### src/rtl/mouse_position_tracker.sv
// rtl/mouse_position_tracker.sv - PS/2 packet to clamped/wrapped X/Y/Z position accumulator
module mouse_position_tracker #(
  parameter int COORD_W    = 10,
  parameter int LIMIT_X    = 640,
  parameter int LIMIT_Y    = 480,
  parameter int LIMIT_Z    = 256,
  parameter int MODE_X     = 0,
  parameter int MODE_Y     = 0,
  parameter int MODE_Z     = 1,
  parameter int SENS_SHIFT = 0,
  parameter int INVERT_Y   = 0
) (
  input  logic               CLK,
  input  logic               RESET,
  input  logic               PKT_VALID,
  output logic               PKT_READY,
  input  logic [7:0]         STATUS_RAW,
  input  logic [7:0]         DX_RAW,
  input  logic [7:0]         DY_RAW,
  input  logic [7:0]         DZ_RAW,
  input  logic               CENTRE,
  output logic [3:0]         MOUSE_STATUS,
  output logic [COORD_W-1:0] MOUSE_X,
  output logic [COORD_W-1:0] MOUSE_Y,
  output logic [COORD_W-1:0] MOUSE_Z,
  output logic               POS_UPDATED
);

  // Deltas live in a signed word wide enough for a shifted 9-bit delta
  // plus a position, so the sum never truncates.
  localparam int DW = COORD_W + 6;
  typedef logic signed [DW-1:0] delta_t;

  localparam delta_t LIM_X    = delta_t'(LIMIT_X);
  localparam delta_t LIM_Y    = delta_t'(LIMIT_Y);
  localparam delta_t LIM_Z    = delta_t'(LIMIT_Z);
  localparam delta_t LIM_X_M1 = delta_t'(LIMIT_X - 1);
  localparam delta_t LIM_Y_M1 = delta_t'(LIMIT_Y - 1);
  localparam delta_t LIM_Z_M1 = delta_t'(LIMIT_Z - 1);

  localparam logic [COORD_W-1:0] HALF_X = COORD_W'(LIMIT_X / 2);
  localparam logic [COORD_W-1:0] HALF_Y = COORD_W'(LIMIT_Y / 2);
  localparam logic [COORD_W-1:0] HALF_Z = COORD_W'(LIMIT_Z / 2);

  typedef enum logic [1:0] {
    IDLE = 2'd0,
    EXT  = 2'd1,
    UPD  = 2'd2
  } state_t;

  state_t state_q, state_d;

  logic [7:0]         st_raw_q, dx_raw_q, dy_raw_q, dz_raw_q;
  delta_t             dx_q, dy_q, dz_q;
  logic [COORD_W-1:0] x_q, y_q, z_q;
  logic [3:0]         status_q;
  logic               upd_q;

  // Overflow forces full-scale magnitude; otherwise the sign bit extends the
  // low byte to 9 bits. Negation happens in the wide word so -(-256) fits.
  function automatic delta_t make_delta(input logic ovf, input logic sign,
                                        input logic [7:0] raw, input logic neg);
    logic signed [8:0] d9;
    delta_t            w;
    if (ovf) d9 = sign ? 9'sh100 : 9'sh0FF;
    else     d9 = {sign, raw};
    w = {{(DW-9){d9[8]}}, d9};
    if (neg) w = -w;
    return w <<< SENS_SHIFT;
  endfunction

  // One axis update; wrap mode pre-saturates the delta so a single
  // +/-LIMIT correction always lands back in range.
  function automatic logic [COORD_W-1:0] step_axis(input logic [COORD_W-1:0] pos,
                                                   input delta_t delta,
                                                   input delta_t lim,
                                                   input delta_t lim_m1,
                                                   input logic wrap);
    delta_t d, n;
    d = delta;
    if (wrap) begin
      if (d > lim_m1)        d = lim_m1;
      else if (d < -lim_m1)  d = -lim_m1;
    end
    n = $signed({{(DW-COORD_W){1'b0}}, pos}) + d;
    if (wrap) begin
      if (n[DW-1])         n = n + lim;
      else if (n > lim_m1) n = n - lim;
    end else begin
      if (n[DW-1])         n = '0;
      else if (n > lim_m1) n = lim_m1;
    end
    return n[COORD_W-1:0];
  endfunction

  assign PKT_READY = (state_q == IDLE) && !CENTRE;

  // State register; reset and recentre both return to IDLE.
  always_ff @(posedge CLK) begin
    if (RESET) state_q <= IDLE;
    else       state_q <= state_d;
  end

  // Next-state logic: accept, extract, commit, back to idle.
  always_comb begin
    state_d = state_q;
    if (CENTRE) begin
      state_d = IDLE;
    end else begin
      case (state_q)
        IDLE:    if (PKT_VALID) state_d = EXT;
        EXT:     state_d = UPD;
        UPD:     state_d = IDLE;
        default: state_d = IDLE;
      endcase
    end
  end

  // Datapath: capture raw bytes, form deltas, then commit all three axes.
  always_ff @(posedge CLK) begin
    if (RESET) begin
      st_raw_q <= '0;
      dx_raw_q <= '0;
      dy_raw_q <= '0;
      dz_raw_q <= '0;
      dx_q     <= '0;
      dy_q     <= '0;
      dz_q     <= '0;
      x_q      <= HALF_X;
      y_q      <= HALF_Y;
      z_q      <= HALF_Z;
      status_q <= '0;
      upd_q    <= 1'b0;
    end else if (CENTRE) begin
      x_q   <= HALF_X;
      y_q   <= HALF_Y;
      z_q   <= HALF_Z;
      upd_q <= 1'b0;
    end else begin
      upd_q <= 1'b0;
      case (state_q)
        IDLE: begin
          if (PKT_VALID) begin
            st_raw_q <= STATUS_RAW;
            dx_raw_q <= DX_RAW;
            dy_raw_q <= DY_RAW;
            dz_raw_q <= DZ_RAW;
          end
        end
        EXT: begin
          dx_q <= make_delta(st_raw_q[6], st_raw_q[4], dx_raw_q, 1'b0);
          dy_q <= make_delta(st_raw_q[7], st_raw_q[5], dy_raw_q, INVERT_Y != 0);
          dz_q <= make_delta(1'b0, dz_raw_q[7], dz_raw_q, 1'b0);
        end
        UPD: begin
          x_q      <= step_axis(x_q, dx_q, LIM_X, LIM_X_M1, MODE_X != 0);
          y_q      <= step_axis(y_q, dy_q, LIM_Y, LIM_Y_M1, MODE_Y != 0);
          z_q      <= step_axis(z_q, dz_q, LIM_Z, LIM_Z_M1, MODE_Z != 0);
          status_q <= st_raw_q[3:0];
          upd_q    <= 1'b1;
        end
        default: ;
      endcase
    end
  end

  assign MOUSE_X      = x_q;
  assign MOUSE_Y      = y_q;
  assign MOUSE_Z      = z_q;
  assign MOUSE_STATUS = status_q;
  assign POS_UPDATED  = upd_q;

endmodule

### config.mk
export PLATFORM = asap7
export DESIGN_NAME = mouse_position_tracker
export DESIGN_NICKNAME = d
export VERILOG_FILES = /design/src/rtl/mouse_position_tracker.sv
export SDC_FILE = /design/constraint.sdc
export NUM_CORES = 1
export LEC_CHECK = 0
export ABC_AREA = 1
export BUFFER_PORTS_ARGS = -buffer_cell BUFx2_ASAP7_75t_R
export CORE_MARGIN = 1.2
export CORE_UTILIZATION = 35
export CORNER = TC
export CTS_CLUSTER_DIAMETER = 5
export CTS_CLUSTER_SIZE = 20
export DETAILED_ROUTE_END_ITERATION = 16
export PLACE_DENSITY_LB_ADDON = 0.1
export SYNTH_ARGS = -nofsm -noshare
export SYNTH_HDL_FRONTEND = slang
export SYNTH_SLANG_ARGS = --single-unit
### constraint.sdc
# times in ps, capacitances in fF
create_clock -name CLK -period 957 [get_ports CLK]
set_input_delay 47.85 -clock CLK [delete_from_list [all_inputs] [get_ports CLK]]
set_output_delay 47.85 -clock CLK [all_outputs]
set_load 2 [all_outputs]
### asap7_excerpts/config.mk
# From asap7/config.mk (excerpt)
# A value set with ?= is a default, which the design's own settings replace.
export DONT_USE_CELLS          = *x1p*_ASAP7* *xp*_ASAP7*
export DONT_USE_CELLS          += SDF* ICG*
export MIN_ROUTING_LAYER       ?= M2
export MIN_CLK_ROUTING_LAYER   ?= M4
export MAX_ROUTING_LAYER       ?= M7
### asap7_excerpts/tech.lef
# From asap7/lef/asap7_tech_1x_201209.lef (excerpt)
LAYER M1
  TYPE ROUTING ;
  DIRECTION VERTICAL ;
  PITCH 0.036 ;
  WIDTH 0.018 ;
END M1
LAYER M2
  TYPE ROUTING ;
  DIRECTION HORIZONTAL ;
  WIDTH 0.018 ;
  PITCH 0.045 0.036 ;
END M2
LAYER M3
  TYPE ROUTING ;
  DIRECTION VERTICAL ;
  PITCH 0.036 ;
  WIDTH 0.018 ;
END M3
LAYER M4
  TYPE ROUTING ;
  DIRECTION HORIZONTAL ;
  PITCH 0.048 ;
  WIDTH 0.024 ;
END M4
LAYER M5
  TYPE ROUTING ;
  DIRECTION VERTICAL ;
  PITCH 0.048 ;
  WIDTH 0.024 ;
END M5
LAYER M6
  TYPE ROUTING ;
  DIRECTION HORIZONTAL ;
  PITCH 0.064 ;
  WIDTH 0.032 ;
END M6
LAYER M7
  TYPE ROUTING ;
  DIRECTION VERTICAL ;
  PITCH 0.064 ;
  WIDTH 0.032 ;
  TYPE ROUTING ;
  DIRECTION VERTICAL ;
END M7
# From asap7/lef/asap7sc7p5t_28_R_1x_220121a.lef (excerpt)
SITE asap7sc7p5t
  CLASS CORE ;
  SIZE 0.054 BY 0.270 ;
END asap7sc7p5t
### asap7_excerpts/setRC.tcl
# From asap7/setRC.tcl (excerpt)
# Resistance in kohm and capacitance in fF, per um of wire. Final timing uses extracted values instead.
set_layer_rc -layer M2 -resistance 4.62311E-02 -capacitance 1.84542E-01
set_layer_rc -layer M3 -resistance 3.63251E-02 -capacitance 1.53955E-01
set_layer_rc -layer M4 -resistance 2.03083E-02 -capacitance 1.89434E-01
set_layer_rc -layer M5 -resistance 1.93005E-02 -capacitance 1.71593E-01
set_layer_rc -layer M6 -resistance 1.18619E-02 -capacitance 1.76146E-01
set_layer_rc -layer M7 -resistance 1.25311E-02 -capacitance 1.47030E-01
set_wire_rc -signal -resistance 3.23151E-02 -capacitance 1.73323E-01
set_wire_rc -clock -resistance 5.13971E-02 -capacitance 1.44549E-01
### asap7_excerpts/cells.lib
/* Excerpt of the cell library that the flow read, with its values unchanged. Cells: for some kinds
   of gate, the type with the most instances after synthesis (run 1). Some cells of the worst setup
   path after layout (run 1) are included. Delay tables are given for some arcs of that path, cut to
   the rows and columns near its slews and loads. Of an arc's conditions, only those that set its
   delay on the path are kept. Further tables are examples, with their first few index points only.
   All files have the units and conditions of the first. Other cells, attributes and tables are
   omitted. */
/* asap7/lib/NLDM/asap7sc7p5t_AO_RVT_TT_nldm_211120.lib.gz */
library (asap7sc7p5t_AO_RVT_TT_nldm_211120) {
  delay_model : table_lookup;
  capacitive_load_unit (1,ff);
  leakage_power_unit : "1pW";
  time_unit : "1ps";
  voltage_unit : "1V";
  nom_temperature : 25;
  nom_voltage : 0.7;
  operating_conditions (PVT_0P7V_25C) {
    process : 1;
    temperature : 25;
    voltage : 0.7;
  }
  lu_table_template (delay_template_7x7_x1) {
    variable_1 : input_net_transition;
    variable_2 : total_output_net_capacitance;
  }
  cell (AO21x1_ASAP7_75t_R) {
    area : 0.08748;
    pin (Y) {
      direction : output;
      function : "(A1 * A2) + (B)";
      timing () {
        related_pin : "B";
        timing_sense : positive_unate;
        timing_type : combinational;
        when : "(!A1 * A2)";
        cell_fall (delay_template_7x7_x1) {
          index_1 ("20, 40, 80");
          index_2 ("0.72, 1.44");
          values ( \
            "24.6174, 27.6486", \
            "28.9417, 32.0751", \
            "35.149, 38.4277" \
          );
        }
      }
    }
    pin (A1) {
      direction : input;
      capacitance : 0.556025;
      rise_capacitance : 0.556025;
      fall_capacitance : 0.547479;
    }
    pin (A2) {
      direction : input;
      capacitance : 0.57002;
      rise_capacitance : 0.57002;
      fall_capacitance : 0.56961;
    }
    pin (B) {
      direction : input;
      capacitance : 0.570737;
      rise_capacitance : 0.56451;
      fall_capacitance : 0.570737;
    }
  }
  cell (AOI21x1_ASAP7_75t_R) {
    area : 0.11664;
    pin (Y) {
      direction : output;
      function : "(!A1 * !B) + (!A2 * !B)";
      timing () {
        related_pin : "A2";
        timing_sense : negative_unate;
        timing_type : combinational;
        cell_rise (delay_template_7x7_x1) {
          index_1 ("10, 20");
          index_2 ("0.36, 0.72, 1.44");
          values ( \
            "10.205, 11.6247, 14.4887", \
            "12.4691, 14.1163, 17.1697" \
          );
        }
      }
    }
    pin (A1) {
      direction : input;
      capacitance : 1.11252;
      rise_capacitance : 1.09883;
      fall_capacitance : 1.11252;
    }
    pin (A2) {
      direction : input;
      capacitance : 0.963289;
      rise_capacitance : 0.963289;
      fall_capacitance : 0.962465;
    }
    pin (B) {
      direction : input;
      capacitance : 1.13437;
      rise_capacitance : 1.13437;
      fall_capacitance : 1.1324;
    }
  }
}
/* asap7/lib/NLDM/asap7sc7p5t_INVBUF_RVT_TT_nldm_220122.lib.gz */
library (asap7sc7p5t_INVBUF_RVT_TT_nldm_211120) {
  lu_table_template (delay_template_7x7_x1) {
    variable_1 : input_net_transition;
    variable_2 : total_output_net_capacitance;
  }
  cell (INVx1_ASAP7_75t_R) {
    area : 0.04374;
    leakage_power () {
      value : 51.1588;
    }
    pin (Y) {
      direction : output;
      function : "!A";
      timing () {
        related_pin : "A";
        timing_sense : negative_unate;
        timing_type : combinational;
        cell_fall (delay_template_7x7_x1) {
          index_1 ("40, 80, 160");
          index_2 ("0.72, 1.44, 2.88, 5.76, 11.52, 23.04");
          values ( \
            "13.269, 17.8226, 24.5832, 35.049, 53.655, 90.7296", \
            "17.3575, 23.7179, 33.1966, 47.1425, 68.0362, 105.158", \
            "22.5185, 31.2389, 44.3655, 63.7283, 92.1292, 134.491" \
          );
        }
      }
    }
    pin (A) {
      direction : input;
      capacitance : 0.619928;
      rise_capacitance : 0.619928;
      fall_capacitance : 0.619647;
    }
  }
}
/* asap7/lib/NLDM/asap7sc7p5t_SEQ_RVT_TT_nldm_220123.lib */
library (asap7sc7p5t_SEQ_RVT_TT_nldm_220123) {
  lu_table_template (delay_template_7x7) {
    variable_1 : input_net_transition;
    variable_2 : total_output_net_capacitance;
  }
  power_lut_template (passive_power_template_7x1) {
    variable_1 : input_transition_time;
  }
  cell (DFFHQNx1_ASAP7_75t_R) {
    area : 0.2916;
    leakage_power () {
      value : 229.737;
    }
    pin (QN) {
      direction : output;
      function : "IQN";
      timing () {
        related_pin : "CLK";
        timing_sense : non_unate;
        timing_type : rising_edge;
        cell_rise (delay_template_7x7) {
          index_1 ("20, 40");
          index_2 ("11.52, 23.04");
          values ( \
            "101.628, 147.28", \
            "107.046, 152.682" \
          );
        }
      }
    }
    pin (CLK) {
      direction : input;
      capacitance : 0.474736;
      rise_capacitance : 0.474467;
      fall_capacitance : 0.474736;
      internal_power () {
        when : "(!D * !QN)";
        fall_power (passive_power_template_7x1) {
          index_1 ("5, 10, 20");
          values ( \
            "0.573837, 0.570405, 0.564506" \
          );
        }
      }
    }
    pin (D) {
      direction : input;
      capacitance : 0.558822;
      rise_capacitance : 0.558822;
      fall_capacitance : 0.555706;
    }
    ff (IQN,IQNN) {
      clocked_on : "CLK";
      next_state : "!D";
    }
  }
}
/* asap7/lib/NLDM/asap7sc7p5t_SIMPLE_RVT_TT_nldm_211120.lib.gz */
library (asap7sc7p5t_SIMPLE_RVT_TT_nldm_211120) {
  lu_table_template (delay_template_7x7_x1) {
    variable_1 : input_net_transition;
    variable_2 : total_output_net_capacitance;
  }
  power_lut_template (power_template_7x7_x1) {
    variable_1 : input_transition_time;
    variable_2 : total_output_net_capacitance;
  }
  cell (NAND2x1_ASAP7_75t_R) {
    area : 0.08748;
    leakage_power () {
      value : 91.2355;
    }
    pin (Y) {
      direction : output;
      function : "(!A) + (!B)";
      internal_power () {
        related_pin : "B";
        rise_power (power_template_7x7_x1) {
          index_1 ("5, 10");
          index_2 ("0.72, 1.44, 2.88");
          values ( \
            "0.193895, 0.201608, 0.207855", \
            "0.186267, 0.19231, 0.1993" \
          );
        }
      }
    }
    pin (A) {
      direction : input;
      capacitance : 0.990183;
      rise_capacitance : 0.990183;
      fall_capacitance : 0.953971;
    }
    pin (B) {
      direction : input;
      capacitance : 0.990331;
      rise_capacitance : 0.988843;
      fall_capacitance : 0.990331;
    }
  }
  cell (NOR2x1_ASAP7_75t_R) {
    area : 0.08748;
    pin (Y) {
      direction : output;
      function : "(!A * !B)";
      timing () {
        related_pin : "B";
        timing_sense : negative_unate;
        timing_type : combinational;
        cell_rise (delay_template_7x7_x1) {
          index_1 ("40, 80");
          index_2 ("5.76, 11.52, 23.04");
          values ( \
            "39.4473, 61.8779, 106.531", \
            "51.8688, 75.5422, 120.47" \
          );
        }
      }
    }
    pin (A) {
      direction : input;
      capacitance : 1.00136;
      rise_capacitance : 0.963743;
      fall_capacitance : 1.00136;
    }
    pin (B) {
      direction : input;
      capacitance : 1.01718;
      rise_capacitance : 1.01718;
      fall_capacitance : 1.01471;
    }
  }
  cell (NOR2x2_ASAP7_75t_R) {
    area : 0.1458;
    pin (Y) {
      direction : output;
      function : "(!A * !B)";
      timing () {
        related_pin : "A";
        timing_sense : negative_unate;
        timing_type : combinational;
        cell_rise (delay_template_7x7_x1) {
          index_1 ("80, 160, 320");
          index_2 ("2.88, 5.76, 11.52, 23.04");
          values ( \
            "25.7308, 34.2541, 48.2989, 72.3096", \
            "32.1889, 43.6669, 61.4673, 90.4907", \
            "39.4457, 55.1439, 79.2723, 115.73" \
          );
        }
      }
    }
    pin (A) {
      direction : input;
      capacitance : 1.93079;
      rise_capacitance : 1.86264;
      fall_capacitance : 1.93079;
    }
    pin (B) {
      direction : input;
      capacitance : 2.05083;
      rise_capacitance : 2.05083;
      fall_capacitance : 2.04352;
    }
  }
}
# Word level (Yosys, flattened, before mapping)

Cells that the tools add are included.
Widths: inputs -> output; s select.

$add $sub $neg: 5
Magnitude comparators: 5
Eq/ne operators: 3
Muxes and demuxes: 18
Bitwise operators: 1
Reduce and logical (&&, ||, !) cells: 7

Operator list:

| cell                   | count |
|---|---|
| $mux 16                | 5 |
| $mux 10                | 6 |
| $mux 9                 | 4 |
| $add 11x9->12          | 2 |
| $add 11x16->16         | 1 |
| $gt 16x9->1 const B    | 1 |
| $gt 12x10->1 const B   | 1 |
| $gt 12x11->1 const B   | 1 |
| $add 10x10->10 const B | 1 |
| $sub 10x10->10 const B | 1 |
| $gt 8x9->1 const B     | 1 |
| $lt 8x9->1 const B     | 1 |
| $pmux 2 s2             | 1 |
| $reduce_and 2->1       | 2 |
| $reduce_and 3->1       | 1 |
| $eq 2x1->1 const B     | 1 |
| $eq 2x2->1 const B     | 1 |
| $logic_not 2->1        | 1 |
| $mux 2                 | 1 |
| $ne 2x2->1 const B     | 1 |
| $reduce_or 2->1        | 1 |
| $logic_and 1x1->1      | 1 |
| $logic_not 1->1        | 1 |
| $mux 1                 | 1 |
| $not 1->1              | 1 |

Flip-flop bits (word level): 95
Bits of input ports: 36
Output and inout bits: 36
Word-level logic and storage cells: 52

# Depth between registers and ports, before layout

Gate-level depths: netlist (run 1).

Depth in word-level cells: 10
Gate-level depth with buffers: 12
Gate-level depth less buffers: 12

# Least setup slack after synthesis (run 1)

OpenSTA, ideal clock, no wires.

Kind: flip-flop to flip-flop
From: register x_q[0] (netlist: MOUSE_X[0])
To: register x_q[7] (netlist: MOUSE_X[7])
Setup time: 17.9 ps
Data arrival time: 319.3 ps
Required time: 939.1 ps
Path slack: 619.7 ps
Cell stages (with the launch flop): 12
Path buffers: 0
Period minus slack after synthesis: 337.3 ps
Cells stage by stage: DFFHQNx1 NOR2x1 INVx1 FAx1 AND2x2 OAI21x1 OAI21x1 NOR2x1 AOI21x1 OAI21x1 NOR2x1 OA21x2

Longest elaborated chain between the ends: 4

Ends and longest elaborated chain:

| what                   | line | source |
|---|---|---|
| from (decl)            | 55   | `logic [COORD_W-1:0] x_q, y_q, z_q;` |
| from (signal assigned) | 156  | `x_q <= step_axis(x_q, dx_q, LIM_X, LIM_X_M1, MODE_X != 0);` |
| $add 11x9->12 (*)      | 85   | `n = $signed({{(DW-COORD_W){1'b0}}, pos}) + d;` |
| $gt 12x11->1           | 91   | `else if (n > lim_m1) n = lim_m1;` |
| $mux 10                | 91   |  |
| $mux 10 (*)            | 90   | `if (n[DW-1]) n = '0;` |

Every way passes the cells marked *; elsewhere a longest branch is shown, timed or not.
A chain may end at the register's enable or synchronous reset.

# Worst setup path after layout (run 1)

From: register state_q[0]
To: register x_q[9] (netlist: MOUSE_X[9])

Longest elaborated chain between the ends: 1

Ends and longest elaborated chain:

| what                   | line | source |
|---|---|---|
| from (decl)            | 51   | `state_t state_q, state_d;` |
| from (signal assigned) | 101  | `else state_q <= state_d;` |
| $eq 2x2->1             | 141  | `case (state_q)` |

No other way between the ends.

# The excerpt's cells in the synthesized netlist (run 1)

Cells by type:

| library cell     | count | area (um^2) |
|---|---|---|
| NAND2x1          | 98    | 8.573 |
| DFFHQNx1         | 94    | 27.410 |
| INVx1            | 93    | 4.068 |
| NOR2x1           | 47    | 4.112 |
| AO21x1           | 42    | 3.674 |
| AOI21x1          | 33    | 3.849 |
| NOR2x2           | 4     | 0.583 |
| other types (25) | 248   | 29.612 |
| all cells        | 659   | 81.881 |

# Cell delays on the worst setup path of the routed design (run 1)

With extracted wires. A load is pins plus wire; the timer also models wire resistance, so a delay can differ from the table's value at that load.

Kind: flip-flop to flip-flop
Launch clock arrival: 65.8 ps

Arcs:

| library cell | arc       | edge in and out | input wire delay (ps) | input transition (ps) | fanout | output load (fF) | arc delay (ps) |
|---|---|---|---|---|---|---|---|
| DFFHQNx1     | CLK -> QN | rise -> rise    | 0.0                   | 28.2                  | 16     | 11.96            | 104.5 |
| INVx1        | A -> Y    | rise -> fall    | 1.0                   | 117.5                 | 3      | 2.45             | 35.0 |
| NOR2x1       | B -> Y    | fall -> rise    | 0.1                   | 41.8                  | 18     | 15.46            | 74.8 |
| INVx1        | A -> Y    | rise -> fall    | 6.4                   | 147.7                 | 14     | 13.93            | 95.3 |
| NOR2x2       | A -> Y    | fall -> rise    | 4.6                   | 127.3                 | 7      | 9.42             | 48.8 |
| INVx1        | A -> Y    | rise -> fall    | 1.1                   | 67.9                  | 2      | 1.81             | 24.1 |
| AO21x1       | B -> Y    | fall -> fall    | 0.1                   | 28.1                  | 1      | 1.26             | 28.6 |
| AOI21x1      | A2 -> Y   | fall -> rise    | 0.2                   | 13.8                  | 1      | 0.63             | 12.2 |

Data arrival time: 502.6 ps
Required time: 1006.2 ps
Path slack: 503.6 ps

==> tab_implementation.tex, run 1 <==
\begin{tabular}{lr}
\hline
Metric & Value \\
\hline
\multicolumn{2}{l}{\textbf{Yosys}} \\
\quad Cell types occupying the most area after synthesis & DFFHQNx1\_ASAP7\_75t\_R (33\%), NAND2x1\_ASAP7\_75t\_R (10\%), OA211x2\_ASAP7\_75t\_R (8.8\%), XOR2x2\_ASAP7\_75t\_R (5.7\%), NOR2x1\_ASAP7\_75t\_R (5.0\%) \\
\quad Leading cell type by number of instances after synthesis & NAND2x1\_ASAP7\_75t\_R \\
\quad Proportion of synthesized chip area in sequential cells & 0.335 \\
\quad Leading post-synthesis cells by instance count & NAND2x1\_ASAP7\_75t\_R (98), DFFHQNx1\_ASAP7\_75t\_R (94), INVx1\_ASAP7\_75t\_R (93) \\
\quad Post-synthesis net count & 698 \\
\quad Netlist cell types & 32 \\
\quad Cells after Synth & 659 \\
\quad Flop and latch count out of synthesis & 94 \\
\quad Async S/R FF share, synth & 0 \\
\quad Yosys top cell area share & 0.335 \\
\quad Avg Synthesized Cell Area & 0.124 um2 \\
\quad Number of warning messages in the yosys log & 1 \\
\quad Flip-flop cell with the highest count after synthesis & DFFHQNx1\_ASAP7\_75t\_R \\
\quad Cell area after synthesis & 81.9 um2 \\
\quad Area leader, netlist & DFFHQNx1\_ASAP7\_75t\_R \\
\multicolumn{2}{l}{\textbf{Final layout}} \\
\quad Final non-filler cell total & 830 \\
\quad Fraction of final layout cells with drive strength greater than 1 & 0.344 \\
\quad Area growth, synth to finish & 9.70\% \\
\quad Filler cell count & 1185 \\
\quad Nets & 753 \\
\quad Area taken by multi-input logic gates & 47.9 um2 \\
\quad Diode count & 0 \\
\quad Storage cell area & 27.4 um2 \\
\multicolumn{2}{l}{\textbf{STA}} \\
\quad Worst-Margin Slew & 225 ps \\
\quad Hold Vio Cnt, Final & 0 \\
\quad Crit share post-route & 0.474 \\
\quad Shortest clock period the worst path allows after layout & 453 ps \\
\quad Setup violators final & 0 \\
\quad Slew Limit Headroom & 0.296 \\
\quad Maximum frequency from static timing analysis & 2210 MHz \\
\quad Unrepaired setup endpoints after global routing & no \\
\quad Total negative slack & 0 ps \\
\quad Final worst clock skew & 5.05 ps \\
\quad Slew Limit Fails & 0 \\
\multicolumn{2}{l}{\textbf{Clock tree}} \\
\quad Master cell of the clock root buffer & BUFx4\_ASAP7\_75t\_R \\
\quad Sinks on Clock Net & 94 \\
\quad H-tree levels & 3 \\
\quad Clock tree from TritonCTS & built \\
\quad Number of instances resized during post-cts repair & 0 \\
\quad Clk Latency, worst-skew pair & 66 ps \\
\quad CTS Buf Count & 9 \\
\quad Cts hold-fix bufs & 1 \\
\quad Clock-pin slew of the registers on the worst-case setup and hold paths & 28 ps \\
\quad Maximum buffer depth of the clock tree & 2 \\
\quad Post-CTS setup buffer count & 0 \\
\multicolumn{2}{l}{\textbf{Floorplan}} \\
\quad Die Ht & 17.7 um \\
\quad Overall die area & 313 um2 \\
\quad Core footprint & 230 um2 \\
\quad Num rows & 56 \\
\quad Die extent in x & 17.7 um \\
\quad Initial Util & 0.356 \\
\quad Count of boundary I/O pins & 72 \\
\multicolumn{2}{l}{\textbf{Global routing}} \\
\quad Vias in the first global route & 4944 \\
\quad GRT Resource Usage Total & 0.0600 \\
\quad Maximum number of pins on one net before global-route repair & 66 \\
\quad Total gr overflow & 0 \\
\quad First-pass GRT wire length & 2480 um \\
\multicolumn{2}{l}{\textbf{Drt}} \\
\quad DRC violation total after the first TritonRoute iteration & 97 \\
\quad Total Wirelength & 1550 um \\
\quad Antenna viol nets, final & 0 \\
\quad Vias & 5396 \\
\quad Remaining DRCs & 0 \\
\quad Final routed wire length divided by cell count & 1.86 um \\
\quad Vias per cell & 6.50 \\
\quad Number of detailed-routing iterations run before antenna repair & 5 \\
\multicolumn{2}{l}{\textbf{Critical path}} \\
\quad Cell with the biggest individual delay on the critical path & DFFHQNx1\_ASAP7\_75t\_R \\
\quad Worst Setup Path Type & flop to flop \\
\quad Startpoint of the lowest-slack register-to-register path & state\_q[0]\$\_SDFFE\_PP0P\_ \\
\quad Required time worst endpoint & 1006 ps \\
\quad Dominant delay contributor by cell family on the critical path & buffers and inverters \\
\quad Worst path most repeated cell & INVx1\_ASAP7\_75t\_R \\
\quad Critical path, cell by cell & INVx1 -> NOR2x1 -> INVx1 -> NOR2x2 -> INVx1 -> AO21x1 -> AOI21x1 \\
\quad Critical Path Sink Type & flop \\
\quad Worst setup path start & state\_q[0]\$\_SDFFE\_PP0P\_ \\
\quad Launching element type of the critical path & flop \\
\quad Biggest fanout along the worst timing path & 18 \\
\quad Worst EP arrival & 503 ps \\
\quad Max stage delay on crit path & 104 ps \\
\quad Buffer and inverter count on the worst path & 3 \\
\multicolumn{2}{l}{\textbf{Worst hold path}} \\
\quad Worst min-delay path startpoint & STATUS\_RAW[1] \\
\quad Kind of path behind the tightest hold check & primary input to flop \\
\multicolumn{2}{l}{\textbf{Power}} \\
\quad Combinational Power Share & 0.150 \\
\quad Lkg Pwr & 0.0845 uW \\
\quad Clock power share & 0.290 \\
\quad Cell area power density & 2490 nW/um2 \\
\quad Share of power burned in registers & 0.560 \\
\quad Power Internal & 163 uW \\
\quad Net load switching power & 60.9 uW \\
\quad Switching share of total power & 0.272 \\
\quad Worst vdd rail ir drop & 0.649 mV \\
\multicolumn{2}{l}{\textbf{Run status}} \\
\quad Status & complete, no violations \\
\multicolumn{2}{l}{\textbf{Place}} \\
\quad Dpl hpwl & 1210 um \\
\quad RD Place Congestion & 0.535 \\
\quad Port Buf Inserts & 70 \\
\quad Placed instance count & 814 \\
\multicolumn{2}{l}{\textbf{Flow run}} \\
\quad Number of maximum-capacitance violations & 0 \\
\hline
\end{tabular}
[metal layers]
layer | wire length (um) | up-vias | track usage
M1 | - | 2245 | -
M2 | 757 | 2913 | 0.153
M3 | 660 | 191 | 0.105
M4 | 82 | 47 | 0.0171
M5 | 45 | 0 | 0.0196
M6 | 0 | 0 | 0
M7 | 0 | - | 0
[path summary, 6_finish.rpt]
| path | slack [ps] | cells past startpoint | to |
|---|---|---|---|
| setup / recovery | 504 | 7 | MOUSE_X[9]$_SDFFE_PP0P_ |
| hold / removal | 10 | 2 | st_raw_q[1]$_SDFFE_PP0P_ |
| hold reg to reg | 71 | 1 | state_q[1]$_SDFFE_PP0P_ |
| setup reg to reg | 504 | 7 | MOUSE_X[9]$_SDFFE_PP0P_ |
[sequential cells by signal (all words and copies together), names as in the netlist]
signal	cells
MOUSE_STATUS	4
state_q	2
dx_q	9
dy_q	9
MOUSE_X	10
dy_raw_q	8
dx_raw_q	8
POS_UPDATED	1
dz_raw_q	8
MOUSE_Y	9
dz_q	8
st_raw_q	8
MOUSE_Z	10
[cell type report]
| class | count | share of cell area |
|---|---|---|
| Multi-Input combinational cell | 439 | 0.534 |
| Tie cell | 1 | 0.000487 |
| Tap cell | 112 | 0.0364 |
| Inverter | 95 | 0.0466 |
| Clock buffer | 13 | 0.0154 |
| Clock inverter | 2 | 0.00195 |
| Timing Repair Buffer | 74 | 0.0605 |
| Sequential cell | 94 | 0.305 |
[cell families after synthesis]
kind of cell	synth area share
AOI/OAI and AO/OA	0.269
and+or+nand+nor	0.209
buffers and inverters	0.0794
DFF	0.335
xor gates and xnor gates	0.0928
adders and majority gates	0.0142
other	0.000534
[through the flow]
step	worst slack (ps)	cell area, um2	hold slack, ps	utilization	total power [uW]
2_1_floorplan	620	81.9	45.3	-	159
3_3_place_gp	526	88.2	69.1	0.383	164
3_5_place_dp	512	88.2	70.1	0.383	164
4_1_cts	503	89.8	7.07	0.390	226
5_1_grt	478	89.8	4.30	0.390	231
6_report	504	89.8	9.92	0.390	224
[cells in the final DEF, fill, tap and decap left out, drive strengths merged]
master	count
AND2	9
AND3	6
AO21	43
AOI21	33
AOI22	2
BUF	87
DFFHQN	94
FA	3
INV	97
MAJ	4
NAND2	98
NAND3	8
NOR2	51
NOR3	5
OA21	32
OA211	62
OAI21	30
OAI22	1
OR2	1
OR3	4
TIELO	1
XNOR2	17
XOR2	30
[worst register-to-register path: stages, from the launching register on]
cell and delay, ps:
DFFHQNx1_ASAP7_75t_R 104, INVx1_ASAP7_75t_R 36, NOR2x1_ASAP7_75t_R 75, INVx1_ASAP7_75t_R 102, NOR2x2_ASAP7_75t_R 53, INVx1_ASAP7_75t_R 25
AO21x1_ASAP7_75t_R 29, AOI21x1_ASAP7_75t_R 12
[power groups by stage]
stage / Sequential (uW) / Clock [uW] / Combinational (uW)
final: 125 / 64.9 / 33.7
after global routing: 126 / 69.9 / 35.5
after CTS: 125 / 66.2 / 33.9
after detailed placement: 130 / 0 / 33.7
after global placement: 130 / 0 / 33.5
after floorplan: 130 / 0 / 29.1
Power figures use the tool's default switching activity.
==> run 2, diff against run 1 <==
Clock period 957 ps to 370 ps, I/O delays scaled along.
==> tab_implementation.tex, run 2 (same netlist as run 1, synthesis figures left out) <==
\begin{tabular}{lr}
\hline
Metric & Value \\
\hline
\multicolumn{2}{l}{\textbf{Worst hold path}} \\
\quad Hold path endpoint & dz\_raw\_q[3]\$\_SDFFE\_PP0P\_ \\
\quad Worst hold stages & 3 (+1) \\
\quad Worst min-delay path startpoint & PKT\_VALID \\
\quad Kind of path behind the tightest hold check & primary input to flop \\
\multicolumn{2}{l}{\textbf{Power}} \\
\quad Combinational Power Share & 0.159 (+0.009) \\
\quad Lkg Pwr & 0.0931 uW (+10\%) \\
\quad Switching share of total power & 0.281 (+0.00887) \\
\quad Cell area power density & 6570 nW/um2 (+160\%) \\
\quad Final total power & 634 uW (+180\%) \\
\quad Power Internal & 456 uW (+180\%) \\
\quad Share of power burned in registers & 0.509 (-0.051) \\
\quad Net load switching power & 178 uW (+190\%) \\
\quad Clock power share & 0.331 (+0.041) \\
\quad Worst vdd rail ir drop & 2.77 mV (+330\%) \\
\multicolumn{2}{l}{\textbf{Drt}} \\
\quad Final routed wire length divided by cell count & 1.79 um (-4.1\%) \\
\quad Number of detailed-routing iterations run before antenna repair & 2 (-3) \\
\quad Antenna viol nets, final & 0 (unchanged) \\
\quad Vias & 5679 (+5.2\%) \\
\quad Total Wirelength & 1630 um (+5.3\%) \\
\quad Vias per cell & 6.23 (-4.1\%) \\
\quad Remaining DRCs & 0 (unchanged) \\
\quad DRC violation total after the first TritonRoute iteration & 128 (+32\%) \\
\multicolumn{2}{l}{\textbf{Clock tree}} \\
\quad Maximum buffer depth of the clock tree & 2 (unchanged) \\
\quad Clock tree from TritonCTS & built \\
\quad H-tree levels & 3 (unchanged) \\
\quad Clk Latency, worst-skew pair & 67 ps (about the same) \\
\quad Master cell of the clock root buffer & BUFx4\_ASAP7\_75t\_R \\
\quad CTS Buf Count & 9 (unchanged) \\
\quad Clock-pin slew of the registers on the worst-case setup and hold paths & 32 ps (+4 ps) \\
\quad Number of instances resized during post-cts repair & 0 (unchanged) \\
\quad Sinks on Clock Net & 94 (unchanged) \\
\multicolumn{2}{l}{\textbf{Global routing}} \\
\quad Total gr overflow & 0 (unchanged) \\
\quad First-pass GRT wire length & 2660 um (+7.1\%) \\
\quad Maximum number of pins on one net before global-route repair & 63 (-4.5\%) \\
\quad Vias in the first global route & 5434 (+9.9\%) \\
\quad GRT Resource Usage Total & 0.0637 (+0.00369) \\
\multicolumn{2}{l}{\textbf{STA}} \\
\quad Final worst clock skew & 4.86 ps (-0.192 ps) \\
\quad Total negative slack & 0 ps (unchanged) \\
\quad Crit share post-route & 0.931 (+0.457) \\
\quad Unrepaired setup endpoints after global routing & no \\
\quad Shortest clock period the worst path allows after layout & 345 ps (-109 ps) \\
\quad Setup violators final & 0 (unchanged) \\
\quad Slew Limit Fails & 0 (unchanged) \\
\quad Slew Limit Headroom & 0.500 (+0.204) \\
\quad Worst-Margin Slew & 160 ps (-65.3 ps) \\
\quad Hold Vio Cnt, Final & 0 (unchanged) \\
\quad Maximum frequency from static timing analysis & 2900 MHz (+32\%) \\
\multicolumn{2}{l}{\textbf{Place}} \\
\quad Dpl hpwl & 1220 um (+1.3\%) \\
\quad Placed Area & 89.5 um2 (+1.5\%) \\
\quad Port Buf Inserts & 70 (unchanged) \\
\quad RD Place Congestion & 0.527 (-1.4\%) \\
\multicolumn{2}{l}{\textbf{Critical path}} \\
\quad Critical Path Sink Type & flop \\
\quad Biggest fanout along the worst timing path & 7 (-11) \\
\quad Number of cells traversed by the worst register-to-register path & 12 (+5) \\
\quad Setup slack on the worst flop-to-flop path & 25 ps (-478 ps) \\
\quad Startpoint of the lowest-slack register-to-register path & dx\_q[0]\$\_SDFFE\_PP0P\_ \\
\quad Required time worst endpoint & 425 ps (-581 ps) \\
\quad Launching element type of the critical path & flop \\
\quad Worst EP arrival & 400 ps (-103 ps) \\
\quad Worst reg2reg path endpoint & MOUSE\_X[8]\$\_SDFFE\_PP1P\_ \\
\quad Worst Setup Path Type & flop to flop \\
\multicolumn{2}{l}{\textbf{Floorplan}} \\
\quad Initial Util & 0.356 (unchanged) \\
\quad Die extent in x & 17.7 um (unchanged) \\
\quad Die Ht & 17.7 um (unchanged) \\
\quad Num rows & 56 (unchanged) \\
\quad Overall die area & 313 um2 (unchanged) \\
\quad Core footprint & 230 um2 (unchanged) \\
\quad Count of boundary I/O pins & 72 (unchanged) \\
\multicolumn{2}{l}{\textbf{Final layout}} \\
\quad Area growth, synth to finish & 18.0\% \\
\quad Diode count & 0 (unchanged) \\
\quad Post-route standard cell area excluding fillers & 96.6 um2 (+7.5\%) \\
\quad Most frequent cells in the layout & BUFx2\_ASAP7\_75t\_R (137), NAND2x1\_ASAP7\_75t\_R (98), DFFHQNx1\_ASAP7\_75t\_R (94), INVx1\_ASAP7\_75t\_R (93), OA211x2\_ASAP7\_75t\_R (62) \\
\quad Fraction of final layout cells with drive strength greater than 1 & 0.411 (+0.0665) \\
\quad Nets & 833 (+11\%) \\
\quad Most common cell after layout, fill and taps aside & BUFx2\_ASAP7\_75t\_R \\
\multicolumn{2}{l}{\textbf{Run status}} \\
\quad Status & complete, no violations \\
\multicolumn{2}{l}{\textbf{Flow run}} \\
\quad Number of maximum-capacitance violations & 0 (unchanged) \\
\hline
\end{tabular}
[run 2: cell type report]
type	instances	area (um2)
timing repair buffer	154	11.6
sequential	94	27.4
clock inverter	5	0.554
tap	112	3.27
tie	1	0.0437
multi-input combinational	439	47.9
clock buffer	11	1.56
inverter	95	4.18
fill	1204	134
[run 2: per-layer routing]
layer,part of all wire,GRT usage,wire (um)
M2,0.49,0.161,795
M3,0.44,0.116,718
M4,0.047,0.0174,76
M5,0.023,0.0165,37
M6,0,0,0
M7,0,0,0
[run 2: worst max-delay path, cell delays in order (launching register included)]
cell and delay [ps]:
DFFHQNx1_ASAP7_75t_R 67, NOR2x1_ASAP7_75t_R 20, INVx1_ASAP7_75t_R 15, FAx1_ASAP7_75t_R 29, AND2x2_ASAP7_75t_R 27, OAI21x1_ASAP7_75t_R 16
OAI21x1_ASAP7_75t_R 29, NOR2x1_ASAP7_75t_R 25, AOI21x1_ASAP7_75t_R 22, OAI21x1_ASAP7_75t_R 24, BUFx6f_ASAP7_75t_R 27, NOR2x1_ASAP7_75t_R 10
AO21x2_ASAP7_75t_R 20
[run 2: through the flow]
stage               cells  setup WS [ps]  hold WS, ps  utilization
floorplan             659           32.7         15.9            -
global placement      827           26.2         40.1        0.389
detailed placement    827           19.5         39.7        0.389
CTS                   910           15.1         3.91        0.419
global route          911           6.69         2.02        0.420
finish                911           25.5         6.91        0.420
[run 2: worst max path at each step]
stage | start | depth (start not counted) | end
6_report | dx_q[0]$_SDFFE_PP0P_ | 12 | MOUSE_X[8]$_SDFFE_PP1P_
5_1_grt | dx_q[0]$_SDFFE_PP0P_ | 12 | MOUSE_X[8]$_SDFFE_PP1P_
4_1_cts | dx_q[0]$_SDFFE_PP0P_ | 12 | MOUSE_X[8]$_SDFFE_PP1P_
3_5_place_dp | dx_q[0]$_SDFFE_PP0P_ | 12 | MOUSE_X[8]$_SDFFE_PP1P_
3_3_place_gp | dx_q[0]$_SDFFE_PP0P_ | 12 | MOUSE_X[8]$_SDFFE_PP1P_
2_1_floorplan | MOUSE_X[0]$_SDFFE_PP0P_ | 11 | MOUSE_X[7]$_SDFFE_PP0P_
[run 2: what timing repair did]
item | 4_1_cts | 5_1_grt
setup buffers | 0 | 1
endpoints found under the setup margin | 0 | 1
hold endpoints to repair | 33 | 0
hold buffers | 67 | 0
[run 2: power groups by stage]
stage                     registers, uW  clock network (uW)  logic [uW]
after CTS                           323                 213         102
after detailed placement            336                   0        89.9
final                               323                 210         101
after global routing                324                 223         107
after floorplan                     335                   0        75.3
after global placement              336                   0        89.5
==> run 3, diff against run 2 <==
Settings changed: CELL_PAD_IN_SITES_DETAIL_PLACEMENT from default to 1, CELL_PAD_IN_SITES_GLOBAL_PLACEMENT from default to 1.
==> tab_implementation.tex, run 3 (same netlist as run 1, synthesis figures left out) <==
\begin{tabular}{lr}
\hline
Metric & Value \\
\hline
\multicolumn{2}{l}{\textbf{Floorplan}} \\
\quad Num rows & 56 (unchanged) \\
\quad Overall die area & 313 um2 (unchanged) \\
\quad Core footprint & 230 um2 (unchanged) \\
\quad Count of boundary I/O pins & 72 (unchanged) \\
\quad Initial Util & 0.356 (unchanged) \\
\quad Die Ht & 17.7 um (unchanged) \\
\quad Die extent in x & 17.7 um (unchanged) \\
\multicolumn{2}{l}{\textbf{Clock tree}} \\
\quad H-tree levels & 3 (unchanged) \\
\quad Number of instances resized during post-cts repair & 0 (unchanged) \\
\quad Clock-pin slew of the registers on the worst-case setup and hold paths & 30 ps (-2 ps) \\
\quad Maximum buffer depth of the clock tree & 2 (unchanged) \\
\quad Clk Latency, worst-skew pair & 67 ps (about the same) \\
\quad Sinks on Clock Net & 94 (unchanged) \\
\quad CTS Buf Count & 9 (unchanged) \\
\quad Master cell of the clock root buffer & BUFx4\_ASAP7\_75t\_R \\
\quad Clock tree from TritonCTS & built \\
\multicolumn{2}{l}{\textbf{Critical path}} \\
\quad Critical Path Sink Type & flop \\
\quad Worst Setup Path Type & flop to flop \\
\quad Required time worst endpoint & 438 ps (+13 ps) \\
\quad Setup slack on the worst flop-to-flop path & 23 ps (-3 ps) \\
\quad Worst reg2reg path endpoint & MOUSE\_X[8]\$\_SDFFE\_PP1P\_ \\
\quad Launching element type of the critical path & flop \\
\quad Biggest fanout along the worst timing path & 7 (unchanged) \\
\quad Worst EP arrival & 415 ps (+16 ps) \\
\quad Number of cells traversed by the worst register-to-register path & 12 (unchanged) \\
\quad Startpoint of the lowest-slack register-to-register path & dx\_q[0]\$\_SDFFE\_PP0P\_ \\
\multicolumn{2}{l}{\textbf{Worst hold path}} \\
\quad Worst hold stages & 5 (+2) \\
\quad Kind of path behind the tightest hold check & primary input to flop \\
\quad Worst min-delay path startpoint & RESET \\
\quad Hold path endpoint & state\_q[0]\$\_SDFFE\_PP0P\_ \\
\multicolumn{2}{l}{\textbf{Power}} \\
\quad Power Internal & 431 uW (-5.5\%) \\
\quad Net load switching power & 173 uW (-3.1\%) \\
\quad Clock power share & 0.297 (-0.034) \\
\quad Cell area power density & 6270 nW/um2 (-4.5\%) \\
\quad Switching share of total power & 0.286 (+0.00501) \\
\quad Worst vdd rail ir drop & 1.71 mV (-38\%) \\
\quad Combinational Power Share & 0.168 (+0.009) \\
\quad Share of power burned in registers & 0.535 (+0.026) \\
\quad Lkg Pwr & 0.0920 uW (-1.2\%) \\
\multicolumn{2}{l}{\textbf{Place}} \\
\quad Port Buf Inserts & 70 (unchanged) \\
\quad RD Place Congestion & 0.546 (+3.5\%) \\
\quad Pre-CTS setup slack & 24.7 ps (+5.21 ps) \\
\quad Dpl hpwl & 1270 um (+3.3\%) \\
\quad Placed instance count & 827 (unchanged) \\
\quad Placed Area & 89.4 um2 (about the same) \\
\multicolumn{2}{l}{\textbf{Drt}} \\
\quad DRC violation total after the first TritonRoute iteration & 80 (-38\%) \\
\quad Sum of routed wire segments on M2 & 819 um (+3.0\%) \\
\quad Vias & 5721 (+0.74\%) \\
\quad Remaining DRCs & 0 (unchanged) \\
\quad Routed length on M3 & 741 um (+3.2\%) \\
\quad Vias per cell & 6.29 (+0.85\%) \\
\quad M4 routed wirelength & 75 um (-1.3\%) \\
\quad Antenna viol nets, final & 0 (unchanged) \\
\quad Final routed wire length divided by cell count & 1.84 um (+2.8\%) \\
\quad Total Wirelength & 1670 um (+2.6\%) \\
\quad Number of detailed-routing iterations run before antenna repair & 2 (unchanged) \\
\multicolumn{2}{l}{\textbf{Final layout}} \\
\quad Final non-filler cell total & 910 (-0.11\%) \\
\quad Most frequent cells in the layout & BUFx2\_ASAP7\_75t\_R (138), NAND2x1\_ASAP7\_75t\_R (98), DFFHQNx1\_ASAP7\_75t\_R (94), INVx1\_ASAP7\_75t\_R (93), OA211x2\_ASAP7\_75t\_R (62) \\
\quad Most common cell after layout, fill and taps aside & BUFx2\_ASAP7\_75t\_R \\
\quad Nets & 832 (-0.12\%) \\
\quad Area growth, synth to finish & 17.5\% \\
\quad Fraction of final layout cells with drive strength greater than 1 & 0.410 (-0.000739) \\
\quad Post-route standard cell area excluding fillers & 96.2 um2 (-0.36\%) \\
\quad Diode count & 0 (unchanged) \\
\multicolumn{2}{l}{\textbf{Global routing}} \\
\quad First-pass GRT wire length & 2730 um (+2.7\%) \\
\quad Maximum number of pins on one net before global-route repair & 66 (+4.8\%) \\
\quad Total gr overflow & 0 (unchanged) \\
\quad GRT Resource Usage Total & 0.0654 (+0.00172) \\
\quad Vias in the first global route & 5627 (+3.6\%) \\
\multicolumn{2}{l}{\textbf{STA}} \\
\quad Unrepaired setup endpoints after global routing & no \\
\quad Slew Limit Headroom & 0.554 (+0.0542) \\
\quad Smallest setup slack after layout & 22.7 ps (-2.78 ps) \\
\quad Maximum frequency from static timing analysis & 2880 MHz (-0.80\%) \\
\quad Crit share post-route & 0.939 (+0.00752) \\
\quad Post-Route Hold Slack & 11.6 ps (+4.69 ps) \\
\quad Slew Limit Fails & 0 (unchanged) \\
\quad Worst-Margin Slew & 143 ps (-17.3 ps) \\
\quad Total negative slack & 0 ps (unchanged) \\
\quad Final worst clock skew & 4.78 ps (-0.0760 ps) \\
\quad Hold Vio Cnt, Final & 0 (unchanged) \\
\quad Setup violators final & 0 (unchanged) \\
\quad Shortest clock period the worst path allows after layout & 347 ps (+2.78 ps) \\
\multicolumn{2}{l}{\textbf{Run status}} \\
\quad Status & complete, no violations \\
\multicolumn{2}{l}{\textbf{Flow run}} \\
\quad Number of maximum-capacitance violations & 0 (unchanged) \\
\hline
\end{tabular}
==> run 3: layer usage <==
metal	vias up	part of all wire	global-route usage
M5	0	0.020	0.0166
M1	2403	-	-
M6	0	0	0
M4	45	0.045	0.0166
M7	-	0	0
M2	3130	0.49	0.166
M3	143	0.44	0.120
==> run 3: worst max-delay path, stage by stage, from the launching register on <==
cell	delay [ps]
DFFHQNx1_ASAP7_75t_R	66
NOR2x1_ASAP7_75t_R	20
INVx1_ASAP7_75t_R	15
FAx1_ASAP7_75t_R	29
AND2x2_ASAP7_75t_R	27
OAI21x1_ASAP7_75t_R	17
OAI21x1_ASAP7_75t_R	32
XNOR2x1_ASAP7_75t_R	30
NOR2x1_ASAP7_75t_R	16
OAI21x1_ASAP7_75t_R	25
BUFx6f_ASAP7_75t_R	28
NOR2x1_ASAP7_75t_R	11
AO21x2_ASAP7_75t_R	31
==> run 3: worst max path at each step <==
stage | startpoint | end | slack (ps) | cells past startpoint
finish | dx_q[0]$_SDFFE_PP0P_ | MOUSE_X[8]$_SDFFE_PP1P_ | 23 | 12
global route | dx_q[0]$_SDFFE_PP0P_ | MOUSE_X[8]$_SDFFE_PP1P_ | 3 | 12
CTS | dx_q[0]$_SDFFE_PP0P_ | MOUSE_X[8]$_SDFFE_PP1P_ | 22 | 12
detailed placement | dx_q[0]$_SDFFE_PP0P_ | MOUSE_X[1]$_SDFFE_PP0P_ | 25 | 12
global placement | dx_q[0]$_SDFFE_PP0P_ | MOUSE_X[8]$_SDFFE_PP1P_ | 33 | 12
floorplan | MOUSE_X[0]$_SDFFE_PP0P_ | MOUSE_X[7]$_SDFFE_PP0P_ | 33 | 11
==> run 3: what timing repair did <==
action                                 CTS  global route
hold buffers                            67             0
endpoints found under the hold margin   33             0
setup buffers                            0             0
==> run 3: area by class of cell <==
type                       count  area, um2
clock buffer                  11       1.20
clock inverter                 5      0.714
fill                        1496        134
inverter                      95       4.18
multi-input combinational    439       47.9
sequential                    94       27.4
tap                          112       3.27
tie                            1     0.0437
timing repair buffer         153       11.5
==> run 3: stage by stage <==
step,power [uW],util
finish,604,0.418
global route,624,0.418
CTS,609,0.418
detailed placement,426,0.388
global placement,426,0.388
floorplan,410,-
==> run 3: power groups by stage <==
| stage | clock (uW) | sequential [uW] | combinational [uW] |
|---|---|---|---|
| 2_1_floorplan | 0 | 335 | 75.3 |
| 3_3_place_gp | 0 | 336 | 89.4 |
| 3_5_place_dp | 0 | 336 | 89.9 |
| 4_1_cts | 184 | 323 | 102 |
| 5_1_grt | 193 | 324 | 107 |
| 6_report | 179 | 323 | 101 |
